This run uses the IHP SG13G2 PDK with a modified .lib file. The gates' delay, capacitance and power values were changed, so the results differ from those of the original IHP SG13G2. The other PDK files (.lef, .gds, wire RC) are unchanged.

[src/rtl/instr_fetch_unit_pkg.sv]
// rtl/instr_fetch_unit_pkg.sv - shared constants, state encoding and field helpers for the fetch unit
//
// Purpose: single home for the CPU instruction-format knowledge the fetch
// unit relies on (control field in [1:0], jump target in [6:3], RegWrite in
// bit 2) and for the fetch FSM state encoding.
// Ports: none (package).

package instr_fetch_unit_pkg;

    // Fixed CPU instruction width.
    localparam int CPU_INSTR_W = 16;

    // Control field Instr[1:0]; the CPU itself ignores these two bits.
    localparam logic [1:0] CTL_NORMAL = 2'b00;
    localparam logic [1:0] CTL_JZ     = 2'b01;
    localparam logic [1:0] CTL_JMP    = 2'b10;
    localparam logic [1:0] CTL_HALT   = 2'b11;

    // Field positions inside the instruction word.
    localparam int IMM_HI       = 6;
    localparam int IMM_LO       = 3;
    localparam int REGWRITE_BIT = 2;

    localparam int IMM_W = IMM_HI - IMM_LO + 1;

    typedef enum logic [1:0] {
        ST_IDLE  = 2'd0,
        ST_FETCH = 2'd1,
        ST_ISSUE = 2'd2,
        ST_HALT  = 2'd3
    } fetch_state_e;

    function automatic logic [1:0] ctl_field(input logic [CPU_INSTR_W-1:0] instr);
        return instr[1:0];
    endfunction

    function automatic logic [IMM_W-1:0] jump_imm(input logic [CPU_INSTR_W-1:0] instr);
        return instr[IMM_HI:IMM_LO];
    endfunction

endpackage

[src/rtl/instr_fetch_unit_rom.sv]
// rtl/instr_fetch_unit_rom.sv - instruction memory with synchronous write and registered read
//
// Purpose: 2^ADDR_W x INSTR_W program store. The read register doubles as the
// fetch unit's instr_out register, so it can be loaded, cleared (bubble) or held.
// Ports:
//   clk, rst          clock, synchronous active-low reset (clears read register only)
//   wr_en_i           write enable; gating by FSM state is done by the caller
//   wr_addr_i/data_i  write address / data
//   rd_addr_i         read address (the PC)
//   rd_load_i         capture mem[rd_addr_i] into the read register
//   rd_clear_i        force the read register to zero (has priority over load)
//   rd_data_o         registered read data
//   rd_ctl_peek_o     control field of mem[rd_addr_i], used to detect HALT before issue

module instr_rom
    import instr_fetch_unit_pkg::*;
#(
    parameter int ADDR_W  = 4,
    parameter int INSTR_W = 16
) (
    input  logic               clk,
    input  logic               rst,
    input  logic               wr_en_i,
    input  logic [ADDR_W-1:0]  wr_addr_i,
    input  logic [INSTR_W-1:0] wr_data_i,
    input  logic [ADDR_W-1:0]  rd_addr_i,
    input  logic               rd_load_i,
    input  logic               rd_clear_i,
    output logic [INSTR_W-1:0] rd_data_o,
    output logic [1:0]         rd_ctl_peek_o
);

    localparam int DEPTH = 1 << ADDR_W;

    logic [INSTR_W-1:0] mem_q [0:DEPTH-1];
    logic [INSTR_W-1:0] rd_q;

    // Program contents survive reset; only the write port changes them.
    always_ff @(posedge clk) begin
        if (wr_en_i) begin
            mem_q[wr_addr_i] <= wr_data_i;
        end
    end

    always_ff @(posedge clk) begin
        if (!rst || rd_clear_i) begin
            rd_q <= '0;
        end else if (rd_load_i) begin
            rd_q <= mem_q[rd_addr_i];
        end
    end

    assign rd_data_o     = rd_q;
    assign rd_ctl_peek_o = ctl_field(CPU_INSTR_W'(mem_q[rd_addr_i]));

endmodule

[src/rtl/instr_fetch_unit.sv]
// rtl/instr_fetch_unit.sv - program counter, fetch FSM and issue handshake feeding the 4-bit CPU
//
// Purpose: fetches one instruction every two cycles from instr_rom, presents it
// to the CPU until accepted, and resolves JMP/JZ/HALT from the control field.
// An all-zero word (RegWrite clear) is driven whenever nothing valid is presented.
// Ports:
//   clk, rst              clock, synchronous active-low reset
//   prog_we/addr/data     program write port, honoured in IDLE and HALT only
//   start                 begin fetching at address 0 (from IDLE or HALT)
//   zero_in               CPU Zero flag, sampled on the acceptance edge (JZ)
//   instr_ready           CPU accepts the presented instruction
//   instr_out/instr_valid presented instruction and its qualifier
//   pc                    address being fetched or presented
//   halted                high in HALT
//   issued_cnt            accepted-instruction count, wraps at 256

module instr_fetch_unit
    import instr_fetch_unit_pkg::*;
#(
    parameter int ADDR_W  = 4,
    parameter int INSTR_W = 16
) (
    input  logic               clk,
    input  logic               rst,
    input  logic               prog_we,
    input  logic [ADDR_W-1:0]  prog_addr,
    input  logic [INSTR_W-1:0] prog_data,
    input  logic               start,
    input  logic               zero_in,
    input  logic               instr_ready,
    output logic [INSTR_W-1:0] instr_out,
    output logic               instr_valid,
    output logic [ADDR_W-1:0]  pc,
    output logic               halted,
    output logic [7:0]         issued_cnt
);

    fetch_state_e state_q, state_d;

    logic [ADDR_W-1:0] pc_q, pc_d;
    logic [7:0]        cnt_q, cnt_d;
    logic              valid_q, valid_d;
    logic              halted_q, halted_d;

    logic               rom_we;
    logic               rom_load;
    logic               rom_clear;
    logic [INSTR_W-1:0] rom_rdata;
    logic [1:0]         rom_ctl_peek;

    logic [1:0]        cur_ctl;
    logic [IMM_W-1:0]  cur_imm;
    logic [ADDR_W-1:0] jump_target;
    logic [ADDR_W-1:0] pc_plus1;

    instr_rom #(
        .ADDR_W  (ADDR_W),
        .INSTR_W (INSTR_W)
    ) u_rom (
        .clk           (clk),
        .rst           (rst),
        .wr_en_i       (rom_we),
        .wr_addr_i     (prog_addr),
        .wr_data_i     (prog_data),
        .rd_addr_i     (pc_q),
        .rd_load_i     (rom_load),
        .rd_clear_i    (rom_clear),
        .rd_data_o     (rom_rdata),
        .rd_ctl_peek_o (rom_ctl_peek)
    );

    // Branch decode works on the word currently presented, which is the
    // ROM read register (it only holds a real word while valid_q is set).
    assign cur_ctl     = ctl_field(CPU_INSTR_W'(rom_rdata));
    assign cur_imm     = jump_imm(CPU_INSTR_W'(rom_rdata));
    assign jump_target = ADDR_W'(cur_imm);
    assign pc_plus1    = pc_q + ADDR_W'(1);

    always_ff @(posedge clk) begin
        if (!rst) begin
            state_q  <= ST_IDLE;
            pc_q     <= '0;
            cnt_q    <= '0;
            valid_q  <= 1'b0;
            halted_q <= 1'b0;
        end else begin
            state_q  <= state_d;
            pc_q     <= pc_d;
            cnt_q    <= cnt_d;
            valid_q  <= valid_d;
            halted_q <= halted_d;
        end
    end

    always_comb begin
        state_d   = state_q;
        pc_d      = pc_q;
        cnt_d     = cnt_q;
        valid_d   = valid_q;
        halted_d  = halted_q;
        rom_we    = 1'b0;
        rom_load  = 1'b0;
        rom_clear = 1'b0;

        case (state_q)
            ST_IDLE, ST_HALT: begin
                rom_we = prog_we;
                // A write in the same cycle takes precedence over start.
                if (start && !prog_we) begin
                    pc_d     = '0;
                    halted_d = 1'b0;
                    state_d  = ST_FETCH;
                end
            end

            ST_FETCH: begin
                // HALT words are never presented: the read register stays at
                // zero and valid stays low.
                if (rom_ctl_peek == CTL_HALT) begin
                    halted_d = 1'b1;
                    state_d  = ST_HALT;
                end else begin
                    rom_load = 1'b1;
                    valid_d  = 1'b1;
                    state_d  = ST_ISSUE;
                end
            end

            ST_ISSUE: begin
                if (instr_ready) begin
                    cnt_d     = cnt_q + 8'd1;
                    valid_d   = 1'b0;
                    rom_clear = 1'b1;
                    state_d   = ST_FETCH;
                    case (cur_ctl)
                        CTL_JMP: pc_d = jump_target;
                        CTL_JZ:  pc_d = zero_in ? jump_target : pc_plus1;
                        default: pc_d = pc_plus1;
                    endcase
                end
            end

            default: begin
                state_d = ST_IDLE;
            end
        endcase
    end

    assign instr_out   = rom_rdata;
    assign instr_valid = valid_q;
    assign pc          = pc_q;
    assign halted      = halted_q;
    assign issued_cnt  = cnt_q;

endmodule
[config.mk]
export PLATFORM = ihp-sg13g2
export DESIGN_NAME = instr_fetch_unit
export DESIGN_NICKNAME = d
export VERILOG_FILES = /design/src/rtl/instr_fetch_unit_pkg.sv /design/src/rtl/instr_fetch_unit_rom.sv /design/src/rtl/instr_fetch_unit.sv
export SDC_FILE = /design/constraint.sdc
export NUM_CORES = 1
export LEC_CHECK = 0
export BUFFER_PORTS_ARGS = -buffer_cell sg13g2_buf_4
export CORE_ASPECT_RATIO = 1.5
export CORE_UTILIZATION = 55
export DETAILED_ROUTE_END_ITERATION = 10
export LIB_FILES = /design/modified/sg13g2_stdcell_typ_1p20V_25C.lib
export PLACE_DENSITY = 0.78
export SYNTH_ARGS = -nofsm -noshare
export SYNTH_HDL_FRONTEND = slang
export SYNTH_HIERARCHICAL = 1
export SYNTH_SLANG_ARGS = --single-unit
[constraint.sdc]
create_clock -name clk -period 1.1 [get_ports clk]
set_input_delay 0.055 -clock clk [delete_from_list [all_inputs] [get_ports clk]]
set_output_delay 0.055 -clock clk [all_outputs]
set_load 0.005 [all_outputs]
[ihp-sg13g2_excerpts/config.mk]
# Excerpt of ihp-sg13g2/config.mk
# The design's config.mk overrides what is set with ?=.
export DONT_USE_CELLS += \
sg13g2_lgcp_1 \
sg13g2_sighold \
sg13g2_slgcp_1 \
sg13g2_dfrbp_2
export CORE_MARGIN ?= 17.5
export PLACE_DENSITY ?= 0.65
export MIN_ROUTING_LAYER    ?= Metal2
export MAX_ROUTING_LAYER    ?= Metal5
[ihp-sg13g2_excerpts/tech.lef]
# Excerpt of ihp-sg13g2/lef/sg13g2_tech.lef
LAYER Metal2
  TYPE ROUTING ;
  DIRECTION VERTICAL ;
  PITCH 0.48 ;
  WIDTH 0.20 ;
END Metal2
LAYER Metal3
  TYPE ROUTING ;
  DIRECTION HORIZONTAL ;
  PITCH 0.42 ;
  WIDTH 0.20 ;
END Metal3
LAYER Metal4
  TYPE ROUTING ;
  DIRECTION VERTICAL ;
  PITCH 0.48 ;
  WIDTH 0.20 ;
END Metal4
LAYER Metal5
  TYPE ROUTING ;
  DIRECTION HORIZONTAL ;
  PITCH 0.42 ;
  WIDTH 0.20 ;
END Metal5
# Excerpt of ihp-sg13g2/lef/sg13g2_stdcell.lef
SITE CoreSite
  CLASS CORE ;
  SIZE 0.48 BY 3.78 ;
END CoreSite
[ihp-sg13g2_excerpts/setRC.tcl]
# Excerpt of ihp-sg13g2/setRC.tcl
# kohm/um and pF/um, for estimates until the routed wires are extracted.
set_layer_rc -layer Metal2 -resistance 2.53519E-03 -capacitance 1.69121E-04
set_layer_rc -layer Metal3 -resistance 1.54329E-03 -capacitance 1.82832E-04
set_layer_rc -layer Metal4 -resistance 6.31424E-04 -capacitance 1.66454E-04
set_layer_rc -layer Metal5 -resistance 6.84051E-04 -capacitance 8.57431E-05
set_wire_rc -signal -resistance 2.07259E-03 -capacitance 1.73072E-04
set_wire_rc -clock -resistance 2.48603E-03 -capacitance 1.44812E-04
[ihp-sg13g2_excerpts/modified/cells.lib]
/* modified .lib: these are not the original PDK's values */
/* Excerpt of the modified library that the flow read. It holds, for a selection of cell families,
   the type with the most instances after synthesis of run 1. It also covers part of the worst setup
   path after layout of run 1. Delay tables are given for some arcs of that path, cut to the rows
   and columns near its slews and loads. Further tables are examples, with their first few index
   points only. Other cells, attributes and tables are omitted. */
/* /design/modified/sg13g2_stdcell_typ_1p20V_25C.lib (modified) */
library (sg13g2_stdcell_typ_1p20V_25C) {
  delay_model : table_lookup;
  capacitive_load_unit (1,pf);
  leakage_power_unit : "1pW";
  time_unit : "1ns";
  voltage_unit : "1V";
  nom_voltage : 1.2;
  power_lut_template (POWER_7x7ds1) {
    variable_1 : input_transition_time;
    variable_2 : total_output_net_capacitance;
  }
  lu_table_template (TIMING_DELAY_7x7ds1) {
    variable_1 : input_net_transition;
    variable_2 : total_output_net_capacitance;
  }
  power_lut_template (passive_POWER_7x1ds1) {
    variable_1 : input_transition_time;
  }
  cell (sg13g2_a21oi_2) {
    area : 14.5152;
    pin (Y) {
      direction : "output";
      function : "!((A1*A2)+B1)";
      timing () {
        related_pin : "A2";
        timing_sense : negative_unate;
        timing_type : combinational;
        cell_rise (TIMING_DELAY_7x7ds1) {
          index_1 ("0.0186, 0.0966");
          index_2 ("0.001, 0.0468");
          values ( \
            "0.044366, 0.161579", \
            "0.0683373, 0.190405" \
          );
        }
      }
    }
    pin (A1) {
      direction : "input";
      capacitance : 0.00715004;
    }
    pin (A2) {
      direction : "input";
      capacitance : 0.00747874;
    }
    pin (B1) {
      direction : "input";
      capacitance : 0.00693734;
    }
  }
  cell (sg13g2_a22oi_1) {
    area : 10.8486;
    cell_leakage_power : 55.546;
    pin (Y) {
      direction : "output";
      function : "!((A1*A2)+(B1*B2))";
    }
    pin (A1) {
      direction : "input";
      capacitance : 0.00381744;
    }
    pin (A2) {
      direction : "input";
      capacitance : 0.0038077;
    }
    pin (B1) {
      direction : "input";
      capacitance : 0.00373658;
    }
    pin (B2) {
      direction : "input";
      capacitance : 0.00370893;
    }
  }
  cell (sg13g2_and2_1) {
    area : 9.072;
    cell_leakage_power : 53.6679;
    pin (X) {
      direction : "output";
      function : "(A*B)";
      timing () {
        related_pin : "A";
        timing_sense : positive_unate;
        timing_type : combinational;
        cell_rise (TIMING_DELAY_7x7ds1) {
          index_1 ("0.0186, 0.0966, 0.174");
          index_2 ("0.001, 0.0234, 0.039");
          values ( \
            "0.053038, 0.108066, 0.143028", \
            "0.0787898, 0.134596, 0.169498", \
            "0.0956888, 0.152156, 0.187238" \
          );
        }
      }
    }
    pin (A) {
      direction : "input";
      capacitance : 0.00259341;
    }
    pin (B) {
      direction : "input";
      capacitance : 0.00258684;
    }
  }
  cell (sg13g2_buf_1) {
    area : 7.2576;
    cell_leakage_power : 63.9839;
    pin (X) {
      direction : "output";
      function : "A";
    }
    pin (A) {
      direction : "input";
      capacitance : 0.00251236;
    }
  }
  cell (sg13g2_buf_4) {
    area : 14.5152;
    pin (X) {
      direction : "output";
      function : "A";
      timing () {
        related_pin : "A";
        timing_sense : positive_unate;
        timing_type : combinational;
        cell_rise (TIMING_DELAY_7x7ds1) {
          index_1 ("0.0186, 0.0966, 0.174");
          index_2 ("0.001, 0.0936");
          values ( \
            "0.0488953, 0.101066", \
            "0.0776678, 0.130654", \
            "0.0980276, 0.15272" \
          );
        }
      }
    }
    pin (A) {
      direction : "input";
      capacitance : 0.00410939;
    }
  }
  cell (sg13g2_dfrbpq_1) {
    area : 48.9888;
    cell_leakage_power : 199.101;
    pin (Q) {
      direction : "output";
      function : "IQ";
    }
    pin (CLK) {
      direction : "input";
      capacitance : 0.00326822;
      internal_power () {
        rise_power (passive_POWER_7x1ds1) {
          index_1 ("0.0186, 0.0966");
          values ( \
            "0.0117096, 0.0113001" \
          );
        }
      }
    }
    pin (D) {
      direction : "input";
      capacitance : 0.00167515;
    }
    pin (RESET_B) {
      direction : "input";
      capacitance : 0.00600226;
    }
    ff (IQ,IQN) {
      clear : "RESET_B'";
      clocked_on : "CLK";
      next_state : "D";
    }
  }
  cell (sg13g2_dfrbpq_2) {
    area : 50.8032;
    pin (Q) {
      direction : "output";
      function : "IQ";
      timing () {
        related_pin : "CLK";
        timing_sense : non_unate;
        timing_type : rising_edge;
        cell_rise (TIMING_DELAY_7x7ds1) {
          index_1 ("0.0186, 0.0966");
          index_2 ("0.001, 0.0468, 0.078");
          values ( \
            "0.0854143, 0.122015, 0.14423", \
            "0.104564, 0.14116, 0.163359" \
          );
        }
      }
    }
    pin (CLK) {
      direction : "input";
      capacitance : 0.00327929;
    }
    pin (D) {
      direction : "input";
      capacitance : 0.00167947;
    }
    pin (RESET_B) {
      direction : "input";
      capacitance : 0.00605425;
    }
    ff (IQ,IQN) {
      clear : "RESET_B'";
      clocked_on : "CLK";
      next_state : "D";
    }
  }
  cell (sg13g2_inv_1) {
    area : 5.4432;
    cell_leakage_power : 40.9521;
    pin (Y) {
      direction : "output";
      function : "!(A)";
      timing () {
        related_pin : "A";
        timing_sense : negative_unate;
        timing_type : combinational;
        cell_rise (TIMING_DELAY_7x7ds1) {
          index_1 ("0.0186, 0.0966");
          index_2 ("0.001, 0.0234");
          values ( \
            "0.0115162, 0.0475423", \
            "0.0223067, 0.0713322" \
          );
        }
      }
    }
    pin (A) {
      direction : "input";
      capacitance : 0.00249468;
    }
  }
  cell (sg13g2_mux2_1) {
    area : 18.144;
    cell_leakage_power : 125.633;
    pin (X) {
      direction : "output";
      function : "(!S*A0)+(S*A1)";
      timing () {
        related_pin : "A1";
        timing_sense : positive_unate;
        timing_type : combinational;
        cell_fall (TIMING_DELAY_7x7ds1) {
          index_1 ("0.0186, 0.0966");
          index_2 ("0.001, 0.0234, 0.039");
          values ( \
            "0.0562562, 0.0996254, 0.121385", \
            "0.0746315, 0.118573, 0.140446" \
          );
        }
      }
      internal_power () {
        related_pin : "S";
        rise_power (POWER_7x7ds1) {
          index_1 ("0.0186, 0.0966");
          index_2 ("0.001, 0.0234");
          values ( \
            "0.0107106, 0.0111597", \
            "0.0106028, 0.0110291" \
          );
        }
      }
    }
    pin (A0) {
      direction : "input";
      capacitance : 0.00325324;
    }
    pin (A1) {
      direction : "input";
      capacitance : 0.00337499;
    }
    pin (S) {
      direction : "input";
      capacitance : 0.00590886;
    }
  }
  cell (sg13g2_nand2_1) {
    area : 7.2576;
    cell_leakage_power : 57.6844;
    pin (Y) {
      direction : "output";
      function : "!(A*B)";
    }
    pin (A) {
      direction : "input";
      capacitance : 0.00268391;
    }
    pin (B) {
      direction : "input";
      capacitance : 0.00276965;
    }
  }
  cell (sg13g2_nand3b_1) {
    area : 12.7008;
    pin (Y) {
      direction : "output";
      function : "!(!A_N*B*C)";
      timing () {
        related_pin : "B";
        timing_sense : negative_unate;
        timing_type : combinational;
        cell_fall (TIMING_DELAY_7x7ds1) {
          index_1 ("0.0186, 0.0966");
          index_2 ("0.001, 0.0234");
          values ( \
            "0.0489214, 0.167405", \
            "0.0704943, 0.196567" \
          );
        }
      }
    }
    pin (A_N) {
      direction : "input";
      capacitance : 0.00206698;
    }
    pin (B) {
      direction : "input";
      capacitance : 0.00276497;
    }
    pin (C) {
      direction : "input";
      capacitance : 0.00278055;
    }
  }
  cell (sg13g2_nor2_1) {
    area : 7.2576;
    cell_leakage_power : 29.8525;
    pin (Y) {
      direction : "output";
      function : "!(A+B)";
      internal_power () {
        related_pin : "B";
        rise_power (POWER_7x7ds1) {
          index_1 ("0.0186, 0.0966, 0.174");
          index_2 ("0.001, 0.0234");
          values ( \
            "0.00315613, 0.00374646", \
            "0.00303827, 0.00338857", \
            "0.00325599, 0.00335732" \
          );
        }
      }
    }
    pin (A) {
      direction : "input";
      capacitance : 0.00261498;
    }
    pin (B) {
      direction : "input";
      capacitance : 0.00251039;
    }
  }
  cell (sg13g2_nor2_2) {
    area : 10.8864;
    pin (Y) {
      direction : "output";
      function : "!(A+B)";
      timing () {
        related_pin : "B";
        timing_sense : negative_unate;
        timing_type : combinational;
        cell_rise (TIMING_DELAY_7x7ds1) {
          index_1 ("0.0186, 0.0966, 0.174");
          index_2 ("0.001, 0.0234");
          values ( \
            "0.0223638, 0.0715084", \
            "0.0371411, 0.0959342", \
            "0.0447451, 0.116361" \
          );
        }
      }
    }
    pin (A) {
      direction : "input";
      capacitance : 0.00499086;
    }
    pin (B) {
      direction : "input";
      capacitance : 0.00481972;
    }
  }
  cell (sg13g2_o21ai_1) {
    area : 9.072;
    cell_leakage_power : 64.5864;
    pin (Y) {
      direction : "output";
      function : "!((A1+A2)*B1)";
      timing () {
        related_pin : "A2";
        timing_sense : negative_unate;
        timing_type : combinational;
        cell_rise (TIMING_DELAY_7x7ds1) {
          index_1 ("0.0186, 0.0966");
          index_2 ("0.001, 0.0234");
          values ( \
            "0.0479567, 0.177418", \
            "0.0720759, 0.206633" \
          );
        }
      }
    }
    pin (A1) {
      direction : "input";
      capacitance : 0.00296696;
    }
    pin (A2) {
      direction : "input";
      capacitance : 0.00293973;
    }
    pin (B1) {
      direction : "input";
      capacitance : 0.00282447;
    }
  }
  cell (sg13g2_or2_1) {
    area : 9.072;
    cell_leakage_power : 45.958;
    pin (X) {
      direction : "output";
      function : "(A+B)";
      timing () {
        related_pin : "A";
        timing_sense : positive_unate;
        timing_type : combinational;
        cell_rise (TIMING_DELAY_7x7ds1) {
          index_1 ("0.0186, 0.0966");
          index_2 ("0.001, 0.0234");
          values ( \
            "0.0462207, 0.10032", \
            "0.0766949, 0.131223" \
          );
        }
      }
    }
    pin (A) {
      direction : "input";
      capacitance : 0.00214781;
    }
    pin (B) {
      direction : "input";
      capacitance : 0.00199849;
    }
  }
  cell (sg13g2_tiehi) {
    area : 7.2576;
    cell_leakage_power : 41.8076;
    pin (L_HI) {
      direction : "output";
      function : "1";
    }
  }
  cell (sg13g2_xnor2_1) {
    area : 14.5152;
    cell_leakage_power : 95.4358;
    pin (Y) {
      direction : "output";
      function : "!(A^B)";
      timing () {
        related_pin : "A";
        timing_sense : non_unate;
        timing_type : combinational;
        cell_rise (TIMING_DELAY_7x7ds1) {
          index_1 ("0.0186, 0.0966");
          index_2 ("0.001, 0.0234");
          values ( \
            "0.0310058, 0.106257", \
            "0.0467045, 0.124592" \
          );
        }
      }
    }
    pin (A) {
      direction : "input";
      capacitance : 0.00719589;
    }
    pin (B) {
      direction : "input";
      capacitance : 0.00651304;
    }
  }
}
(results with the modified .lib)
### The excerpt's cells in the synthesized netlist of run 1

Cells by type
* dfrbpq_1: count 288, area 14108.8 sq um
* mux2_1: count 268, area 4862.6 sq um
* nor2_1: count 38, area 275.8 sq um
* buf_1: count 33, area 239.5 sq um
* nand2_1: count 28, area 203.2 sq um
* a22oi_1: count 19, area 206.1 sq um
* buf_4: count 18, area 261.3 sq um
* o21ai_1: count 18, area 163.3 sq um
* inv_1: count 10, area 54.4 sq um
* xnor2_1: count 8, area 116.1 sq um
* nand3b_1: count 4, area 50.8 sq um
* and2_1: count 3, area 27.2 sq um
* or2_1: count 2, area 18.1 sq um
* tiehi: count 2, area 14.5 sq um
* types not in the excerpt (20): count 165, area 4122.3 sq um
* total: count 904, area 24724.1 sq um

### Worst setup path after layout of run 1, arc by arc

Loads are pin plus wire capacitance. Wire resistance can move a delay away from a plain table lookup.

* path type: register to register
* launch clock arrival: 0.2018 ns

Arc by arc
* dfrbpq_2: pins CLK->Q, transitions rise->rise, wire delay to the input 0.0000 ns, slew at the input 0.0171 ns, fanout 5, load 0.0366 pF, arc delay 0.1131 ns, arrival at the output 0.3148 ns
* buf_8: pins A->X, transitions rise->rise, wire delay to the input 0.0006 ns, slew at the input 0.0432 ns, fanout 8, load 0.0819 pF, arc delay 0.0683 ns, arrival at the output 0.3838 ns
* mux4_1: pins S0->X, transitions rise->fall, wire delay to the input 0.0011 ns, slew at the input 0.0365 ns, fanout 1, load 0.0065 pF, arc delay 0.1298 ns, arrival at the output 0.5146 ns
* mux2_1: pins A1->X, transitions fall->fall, wire delay to the input 0.0001 ns, slew at the input 0.0275 ns, fanout 2, load 0.0119 pF, arc delay 0.0794 ns, arrival at the output 0.5941 ns
* mux2_1: pins A1->X, transitions fall->fall, wire delay to the input 0.0001 ns, slew at the input 0.0345 ns, fanout 3, load 0.0188 pF, arc delay 0.0944 ns, arrival at the output 0.6885 ns
* a21oi_2: pins A2->Y, transitions fall->rise, wire delay to the input 0.0002 ns, slew at the input 0.0478 ns, fanout 2, load 0.0080 pF, arc delay 0.0716 ns, arrival at the output 0.7603 ns
* nand3b_1: pins B->Y, transitions rise->fall, wire delay to the input 0.0001 ns, slew at the input 0.0569 ns, fanout 1, load 0.0050 pF, arc delay 0.0816 ns, arrival at the output 0.8419 ns
* buf_2: pins A->X, transitions fall->fall, wire delay to the input 0.0000 ns, slew at the input 0.0612 ns, fanout 3, load 0.0244 pF, arc delay 0.0774 ns, arrival at the output 0.9193 ns
* nor2_2: pins B->Y, transitions fall->rise, wire delay to the input 0.0006 ns, slew at the input 0.0345 ns, fanout 2, load 0.0114 pF, arc delay 0.0491 ns, arrival at the output 0.9691 ns
* buf_4: pins A->X, transitions rise->rise, wire delay to the input 0.0001 ns, slew at the input 0.0486 ns, fanout 8, load 0.0548 pF, arc delay 0.0900 ns, arrival at the output 1.0592 ns
* o21ai_1: pins B1->Y, transitions rise->fall, wire delay to the input 0.0005 ns, slew at the input 0.0480 ns, fanout 1, load 0.0039 pF, arc delay 0.0424 ns, arrival at the output 1.1021 ns
* o21ai_1: pins A2->Y, transitions fall->rise, wire delay to the input 0.0000 ns, slew at the input 0.0520 ns, fanout 1, load 0.0022 pF, arc delay 0.0654 ns, arrival at the output 1.1675 ns

* data arrival time: 1.1676 ns
* required time: 1.2370 ns
* setup slack: 0.0694 ns

(results with the modified .lib)
==> results of run 1 <==
==> cell families after synthesis <==
group | share of synthesized area
compound gates | 0.01766
flops | 0.5706
xor+xnor | 0.005871
buf+inv | 0.05908
other cells | 0.0005871
simple gates | 0.04198
mux | 0.3042
==> layout make-up <==
class,instances,share of cell area
repair buffers,188,0.07102
inverters,10,0.001843
multi-input cells,514,0.3099
tie cells,288,0.07077
flip-flops and latches,288,0.4778
clock buffers,49,0.06862
==> through the flow <==
step	setup TNS [ns]	setup WS [ns]
detailed placement	-0.1337	-0.03084
finish	0	0.06945
global route	0	0.01035
floorplan	0	0.02224
global placement	0	0.006410
CTS	0	0.01060
==> placed cells by master, fill, tap and decap left out, types with 8 or more instances in the layout <==
cell	n
a22oi_1	19
buf_1	76
buf_16	40
buf_2	31
buf_4	60
buf_8	16
dfrbpq_1	287
dlygate4sd3_1	14
inv_1	10
mux2_1	268
mux2_2	11
mux4_1	64
nand2_1	28
nand3_1	14
nor2_1	36
o21ai_1	18
tiehi	288
xnor2_1	8
==> final timing paths <==
path	start	to	slack [ns]	depth (start not counted)
min reg2reg	u_rom/mem_q[13][12]	u_rom/mem_q[13][12]	0.16	1
min	instr_ready	issued_cnt[1]	0.02	4
max	pc[3]	u_rom/rd_data_o[14]	0.07	11
max reg2reg	pc[3]	u_rom/rd_data_o[14]	0.07	11
==> power by group through the flow <==
stage               logic, µW  registers (µW)  clock network (µW)
finish                   3620           19800               13800
global route             3900           20000               14200
CTS                      3600           19800               13900
detailed placement       3500           19900                   0
global placement         3430           19800                   0
floorplan                2980           19500                   0
==> cell usage after synthesis (all sizes together), types with 6 or more instances <==
| cell type | n | area, µm² |
|---|---|---|
| xnor2 | 8 | 116.1 |
| buf | 90 | 1406 |
| nand2 | 30 | 225.0 |
| dfrbpq | 288 | 14110 |
| o21ai | 18 | 163.3 |
| nand3 | 14 | 127.0 |
| inv | 10 | 54.43 |
| nor2 | 38 | 275.8 |
| mux4 | 64 | 2439 |
| a21oi | 6 | 54.43 |
| mux2 | 279 | 5082 |
| nor3 | 9 | 125.2 |
| nand2b | 8 | 83.46 |
| a22oi | 19 | 206.1 |
==> state kept, by name, summed over array words and instances, names as in the netlist <==
name             count
halted               1
u_rom/mem_q        256
instr_valid          1
pc                   4
u_rom/rd_data_o     16
issued_cnt           8
state_q              2
==> worst max-delay path: stages (launching register included) <==
cell and delay, ns:
dfrbpq_2 0.11, buf_8 0.07, mux4_1 0.13, mux2_1 0.08, mux2_1 0.09, a21oi_2 0.07
nand3b_1 0.08, buf_2 0.08, nor2_2 0.05, buf_4 0.09, o21ai_1 0.04, o21ai_1 0.07
==> timing repair <==
action                                  in CTS  in global routing
hold endpoints to repair                    39                  0
hold buffers                                14                  0
endpoints found under the setup margin       8                 16
pin swaps                                    1                  0
setup buffers                                1                  0
gates resized for setup                      1                  5
==> per-layer routing <==
| metal | share of wire | vias up |
|---|---|---|
| Metal1 | - | 4152 |
| Metal2 | 0.56 | 3757 |
| Metal3 | 0.42 | 142 |
| Metal4 | 0.025 | 0 |
| Metal5 | 0 | - |
==> results.tsv, run 1 <==
metric	value	unit
status	finished clean	
overall routing resource usage	0.09492	
final total power	37230	µW
Crit path arrival time	1.17	ns
clk root buf	buf_8	
WL/cell	32.17	µm
endpoints failing setup	0	
total core area	44420	µm²
WL Metal3	18010	µm
Worst VDD drop	12.90	mV
cell area after layout	29530	µm²
first-pass GRT wire length	65770	µm
share of layout cells above drive strength 1	0.1301	
CP Launch Type	register	
Synth cell types	34	
Metal2 usage	0.2463	
register area	14110	µm²
Post-DP Area	27250	µm²
num rows	68	
residual DRC count	0	
remaining global-route overflow	0	
RD Place Congestion	0.4639	
Tightest Pin Transition	0.2847	ns
vias	8051	
Max clock buf depth	3	
largest net degree at the start of global routing	9	
Slew headroom	0.8864	
multi-input logic area	9154	µm²
Via density	6.022	
nets	1361	
Die ar.	61330	µm²
Final ANT Viol Nets	0	
fin. max-slew vios	0	
Metal4 WL post-DR	1058	µm
Critical Path RT	1.24	ns
Final period util	0.9369	
switch share	0.1456	
max-fanout violation count	0	
Starting Density	0.5567	
number of buffers added on ports	55	
Fin. Hold Viols	0	
Clock Skews	0.005137	ns
die width	208.1	µm
Antenna Cells	0	
register area share after synthesis	0.5706	
GR peak layer	Metal2	
CTS tree	built	
DP Cell Count	1273	
1st-iter DRT viols	432	
vias in the first global route	8733	
register clock-pin slew on the reported worst setup and hold paths	0.02	ns
RSZ-0062 raised after global routing	false	
Tmin final	1.031	ns
Synth-to-Final Area Change	19.45	%
Pwr Density	1261	nW/µm²
Yosys warning total	4	
GR Util Metal3	0.1410	
TAP cells	0	
clk sinks	288	
Top FF cell, synth	dfrbpq_1	
initial antenna violation count	0	
DRT Pass-1 Iters	5	
final std cells w/o fill	1337	
crit path kind	register to register	
GR Util Metal4	0.002567	
Die Y	294.7	µm
Internal	31810	µW
FILL cells	1920	
maximum clock frequency	970.4	MHz
Clk Latency, worst-skew pair	0.21	ns
max-cap violations	0	
post-synth design cell area	24720	µm²
maximum fanout along the worst path	8	
Mapped Cells	904	
Flop pwr share	0.532	
Logic pwr share	0.097	
Post-Syn Area per Cell	27.35	µm²
worst hold path type	input pin to register	
hold_ws	0.02232	ns
final WL	43010	µm
sw power	5422	µW
LEAKAGE	0.7502	µW
I/O pin cnt	56	
Clock power frac	0.371	
register bit count reported by yosys	288	
post-layout util	0.6649	
H-Tree Depth	3	
CP endpoint kind	register	
Metal2 wire length	23940	µm
DP HPWL	31480	µm
TritonCTS buffer count	45	
No activity file was read; power rests on OpenSTA's default activity.
==> run 2: changes to the inputs <==
CORE_UTILIZATION = 35   (was 55)
PLACE_DENSITY = not set   (was 0.78)
(results with the modified .lib)
==> run 2 against run 1 <==
Sequential share of layout area decreased by 0.54 points. Combinational power hardly changed. Routed wire length grew 3.6%. Maximum frequency rose by 0.60%. Count of clock-buffer cells in the layout is the same. Cell count up 0.75%. Critical path type unchanged.
==> results.tsv, run 2 (synthesis gave the netlist of run 1 again) <==
metric	value	unit	change
DP HPWL	33330	µm	+5.9%
Final period util	0.9313		-0.005601
vias in the first global route	8729		-0.046%
DRT Pass-1 Iters	4		-1
remaining global-route overflow	0		unchanged
register clock-pin slew on the reported worst setup and hold paths	0.02	ns	about the same
CP Launch Type	register		
num rows	85		+25%
Via density	5.862		-2.7%
Clock Skews	0.007665	ns	+0.002528 ns
Tmin final	1.024	ns	-0.006161 ns
Metal4 WL post-DR	870	µm	-18%
clk sinks	288		unchanged
Fin. Hold Viols	0		unchanged
setup TNS	0	ns	unchanged
Metal2 wire length	24910	µm	+4.0%
setup ws final	0.07561	ns	+0.006161 ns
TritonCTS buffer count	45		unchanged
RD Place Congestion	0.4881		+5.2%
Slew headroom	0.8626		-0.02384
number of buffers added on ports	55		unchanged
RSZ-0062 raised after global routing	false		
Critical Path RT	1.22	ns	-0.02 ns
final WL	44550	µm	+3.6%
clk root buf	buf_16		
Starting Density	0.3555		-0.2012
initial antenna violation count	0		unchanged
nets	1371		+0.73%
WL/cell	33.07	µm	+2.8%
CP endpoint kind	register		
I/O pin cnt	56		unchanged
Die ar.	90860	µm²	+48%
TAP cells	0		unchanged
LEAKAGE	1.856	µW	+150%
Flop pwr share	0.514		-0.018
die width	252.0	µm	+21%
fin. max-slew vios	0		unchanged
endpoints failing setup	0		unchanged
Tightest Pin Transition	0.3445	ns	+0.05977 ns
Crit path arrival time	1.14	ns	-0.03 ns
Pwr Density	1289	nW/µm²	+2.3%
Reg with most FFs	u_rom/mem_q		
largest net degree at the start of global routing	9		unchanged
Clock power frac	0.392		+0.021
Internal	32910	µW	+3.5%
Synth-to-Final Area Change	20.79	%	
max-fanout violation count	0		unchanged
Die Y	360.5	µm	+22%
switch share	0.1451		-0.0005673
Logic pwr share	0.094		-0.003
crit path kind	register to register		
H-Tree Depth	3		unchanged
DP Worst Slack	0.06113	ns	+0.09197 ns
share of layout cells above drive strength 1	0.1321		+0.002003
Worst VDD drop	14.34	mV	+11%
first-pass GRT wire length	66970	µm	+1.8%
1st-iter DRT viols	366		-15%
post-layout util	0.4294		-0.2355
residual DRC count	0		unchanged
Max clock buf depth	3		unchanged
total core area	69560	µm²	+57%
sw power	5586	µW	+3.0%
max-cap violations	0		unchanged
max reg flops	256		unchanged
worst hold path type	input pin to register		
DP Cell Count	1283		+0.79%
overall routing resource usage	0.06518		-0.02974
Final ANT Viol Nets	0		unchanged
status	finished clean		
maximum fanout along the worst path	8		unchanged
Clk Latency, worst-skew pair	0.19	ns	-0.02 ns
CTS tree	built		
WL Metal3	18770	µm	+4.2%
final total power	38500	µW	+3.4%
maximum clock frequency	976.2	MHz	+0.60%
Antenna Cells	0		unchanged
final std cells w/o fill	1347		+0.75%
commonest non-fill, non-tap cells in the layout	288 x dfrbpq_1, 288 x tiehi, 267 x mux2_1		
vias	7896		-1.9%
==> run 2: area by class of cell <==
| type | instances | area, µm² |
|---|---|---|
| Fill cell | 3941 | 39690 |
| Sequential cell | 288 | 14110 |
| Multi-Input combinational cell | 514 | 9156 |
| Timing Repair Buffer | 198 | 2234 |
| Clock buffer | 49 | 2223 |
| Tie cell | 288 | 2090 |
| Inverter | 10 | 54.43 |
==> run 2: power by group through the flow <==
stage / combinational [µW] / clock, µW / sequential (µW)
3_5_place_dp: 3530 / 0 / 19900
6_report: 3630 / 15100 / 19800
3_3_place_gp: 3480 / 0 / 19800
4_1_cts: 3620 / 15200 / 19800
5_1_grt: 3900 / 15500 / 20000
2_1_floorplan: 2980 / 0 / 19500
==> run 2: per-stage QoR <==
stage	hold WS, ns	cell area (µm²)
3_3_place_gp	0.1608	27380
3_5_place_dp	0.1617	27380
5_1_grt	0.006990	29870
6_report	0.04866	29870
4_1_cts	0.004146	29850
2_1_floorplan	0.1105	26800
==> run 2: per-layer routing <==
layer   up-vias  part of all wire  track usage
Metal5        -                 0            0
Metal4        0             0.020     0.002126
Metal3      104              0.42      0.09780
Metal2     3613              0.56       0.1684
Metal1     4179                 -            -
==> run 2: timing repair <==
item,CTS,global route
gates resized for setup,0,5
hold buffers,15,0
endpoints found under the hold margin,37,0
setup endpoints to repair,0,12
setup buffers,0,0
==> run 2: path summary, 6_finish.rpt <==
path	to	from	slack (ns)	depth (start not counted)
setup / recovery	u_rom/rd_data_o[4]	pc[3]	0.08	11
hold reg to reg	u_rom/mem_q[1][15]	u_rom/mem_q[1][15]	0.16	1
setup reg to reg	u_rom/rd_data_o[4]	pc[3]	0.08	11
hold / removal	pc[0]	rst	0.05	3
==> run 2: critical path, stage by stage, from the launching register on <==
cell and delay [ns]:
dfrbpq_1 0.10, buf_4 0.07, mux4_1 0.13, mux2_1 0.07, mux2_2 0.09, a21oi_2 0.06
nand3b_1 0.11, nor2_1 0.08, buf_8 0.07, buf_2 0.05, o21ai_1 0.04, o21ai_1 0.07
==> run 3: changes to the inputs <==
--- a/config.mk
+++ b/config.mk
@@ -10,4 +10,6 @@
 export CORE_UTILIZATION = 35
+export CTS_BUF_LIST = sg13g2_buf_4 sg13g2_buf_8
 export DETAILED_ROUTE_END_ITERATION = 10
 export LIB_FILES = /design/modified/sg13g2_stdcell_typ_1p20V_25C.lib
+export SETUP_SLACK_MARGIN = 0.1
 export SYNTH_ARGS = -nofsm -noshare
==> constraint.sdc (replaced) <==
create_clock -name clk -period 1.1 [get_ports clk]
set_input_delay 0.11 -clock clk [delete_from_list [all_inputs] [get_ports clk]]
set_output_delay 0.11 -clock clk [all_outputs]
set_load 0.005 [all_outputs]
(results with the modified .lib)
==> run 3 against run 2 <==
Design area shrank 2.7%. Hold slack lost 0.017 ns. Global-route usage grew 0.11 points. Core utilization shrank 1.2 points. Highest routed layer unchanged.
==> results.tsv, run 3 (synthesis gave the netlist of run 1 again) <==
metric	value	unit	change
status	finished clean		
worst hold path type	input pin to register		
Clk Latency, worst-skew pair	0.21	ns	+0.02 ns
final std cells w/o fill	1367		+1.5%
RSZ-0062 raised after global routing	true		
num rows	85		unchanged
CP Depth	12		+1
maximum clock frequency	984.5	MHz	+0.85%
slowest CP cell	mux4_1		
Reg with most FFs	u_rom/mem_q		
commonest non-fill, non-tap cells in the layout	288 x tiehi, 287 x dfrbpq_1, 267 x mux2_1		
setup ws final	0.08421	ns	+0.008605 ns
first-pass GRT wire length	67750	µm	+1.2%
Synth-to-Final Area Change	17.48	%	
total core area	69560	µm²	unchanged
crit path kind	register to register		
Worst VDD drop	20.68	mV	+44%
hold_sp	prog_data[6]		
initial antenna violation count	0		unchanged
Final ANT Viol Nets	0		unchanged
DRT Pass-1 Iters	4		unchanged
vias	8048		+1.9%
maximum fanout along the worst path	7		-1
CP delay by family, top	multiplexers		
share of layout cells above drive strength 1	0.1478		+0.01562
register clock-pin slew on the reported worst setup and hold paths	0.02	ns	about the same
Fin. Hold Viols	0		unchanged
max-fanout violation count	0		unchanged
max reg flops	256		unchanged
residual DRC count	0		unchanged
WL/cell	33.65	µm	+1.7%
clk root buf	buf_8		
Reg-to-Reg Start	pc[3]		
overall routing resource usage	0.06630		+0.001125
LEAKAGE	1.872	µW	+0.87%
TritonCTS buffer count	45		unchanged
max-cap violations	0		unchanged
endpoints failing setup	0		unchanged
FILL cells	4056		+2.9%
remaining global-route overflow	0		unchanged
Post-DP Area	27360	µm²	about the same
Die ar.	90860	µm²	unchanged
Crit path buffers/inverters	4		+1
number of buffers added on ports	55		unchanged
most common cell after layout, fill and taps aside	tiehi		
Critical Path RT	1.24	ns	+0.02 ns
DP Worst Slack	0.006340	ns	-0.05479 ns
TAP cells	0		unchanged
register area	14110	µm²	about the same
vias in the first global route	8629		-1.1%
1st-iter DRT viols	322		-12%
H-Tree Depth	3		unchanged
Clock Skews	0.009648	ns	+0.001983 ns
DP Cell Count	1277		-0.47%
largest net degree at the start of global routing	9		unchanged
Tightest Pin Transition	0.3059	ns	-0.03866 ns
Via density	5.887		+0.43%
nets	1391		+1.5%
CTS tree	built		
Hold Path Cell Cnt	2		-1
I/O pin cnt	56		unchanged
Tmin final	1.016	ns	-0.008604 ns
final WL	46000	µm	+3.3%
Antenna Cells	0		unchanged
CP endpoint kind	register		
RD Place Congestion	0.4787		-1.9%
CP Launch Type	register		
Die Y	360.5	µm	unchanged
Slew headroom	0.8780		+0.01542
crit path launch	pc[3]		
Final period util	0.9234		-0.007822
FF-to-FF path depth	12		+1
Crit path arrival time	1.16	ns	+0.02 ns
die width	252.0	µm	unchanged
setup TNS	0	ns	unchanged
Pwr Density	1112	nW/µm²	-14%
clk sinks	288		unchanged
Max clock buf depth	3		unchanged
fin. max-slew vios	0		unchanged
multi-input logic area	9195	µm²	+0.44%
cell breakdown of the critical path	buf_16 -> mux4_1 -> mux2_1 -> mux2_2 -> a21oi_2 -> nand3b_1 -> buf_2 -> nor2_2 -> buf_8 -> buf_8 -> o21ai_1 -> o21ai_1		
DP HPWL	33260	µm	-0.22%
cell area after layout	29050	µm²	-2.7%
Starting Density	0.3555		unchanged
Worst path max stage delay	0.12	ns	about the same
-- run 3: final timing paths --
| check | endpoint | slack [ns] |
|---|---|---|
| max | u_rom/rd_data_o[2] | 0.08 |
| min | u_rom/mem_q[13][6] | 0.03 |
| max reg2reg | u_rom/rd_data_o[2] | 0.08 |
| min reg2reg | u_rom/mem_q[13][8] | 0.16 |
-- run 3: power by group --
group          switching, µW  internal [µW]
clock                   2910           5880
sequential              1000          18700
combinational           1100           2660
-- run 3: layout make-up --
cell class	count	area share
Inverter	10	0.001874
Tie cell	288	0.07196
Sequential cell	288	0.4858
Clock buffer	49	0.03979
Timing Repair Buffer	218	0.08402
Multi-Input combinational cell	514	0.3166
-- run 3: per-stage QoR --
step	hold WS, ns	power, µW	util
detailed placement	0.1617	23390	0.3933
global placement	0.1610	23310	0.3933
CTS	0.001817	32230	0.4112
finish	0.03196	32300	0.4176
global route	0.0007589	33230	0.4176
floorplan	0.1566	22460	-
-- run 3: layer usage --
layer / vias to the layer above / routed length, µm / global-route usage
Metal1: 4216 / - / -
Metal2: 3740 / 25860 / 0.1729
Metal3: 92 / 19490 / 0.09949
Metal4: 0 / 648 / 0.0006142
Metal5: - / 0 / 0
-- run 3: repair_timing --
action | CTS | global route
gates resized for setup | 6 | 28
endpoints found under the hold margin | 7 | 5
hold buffers | 3 | 4
pin swaps | 1 | 20
setup buffers | 3 | 31
endpoints found under the setup margin | 29 | 124
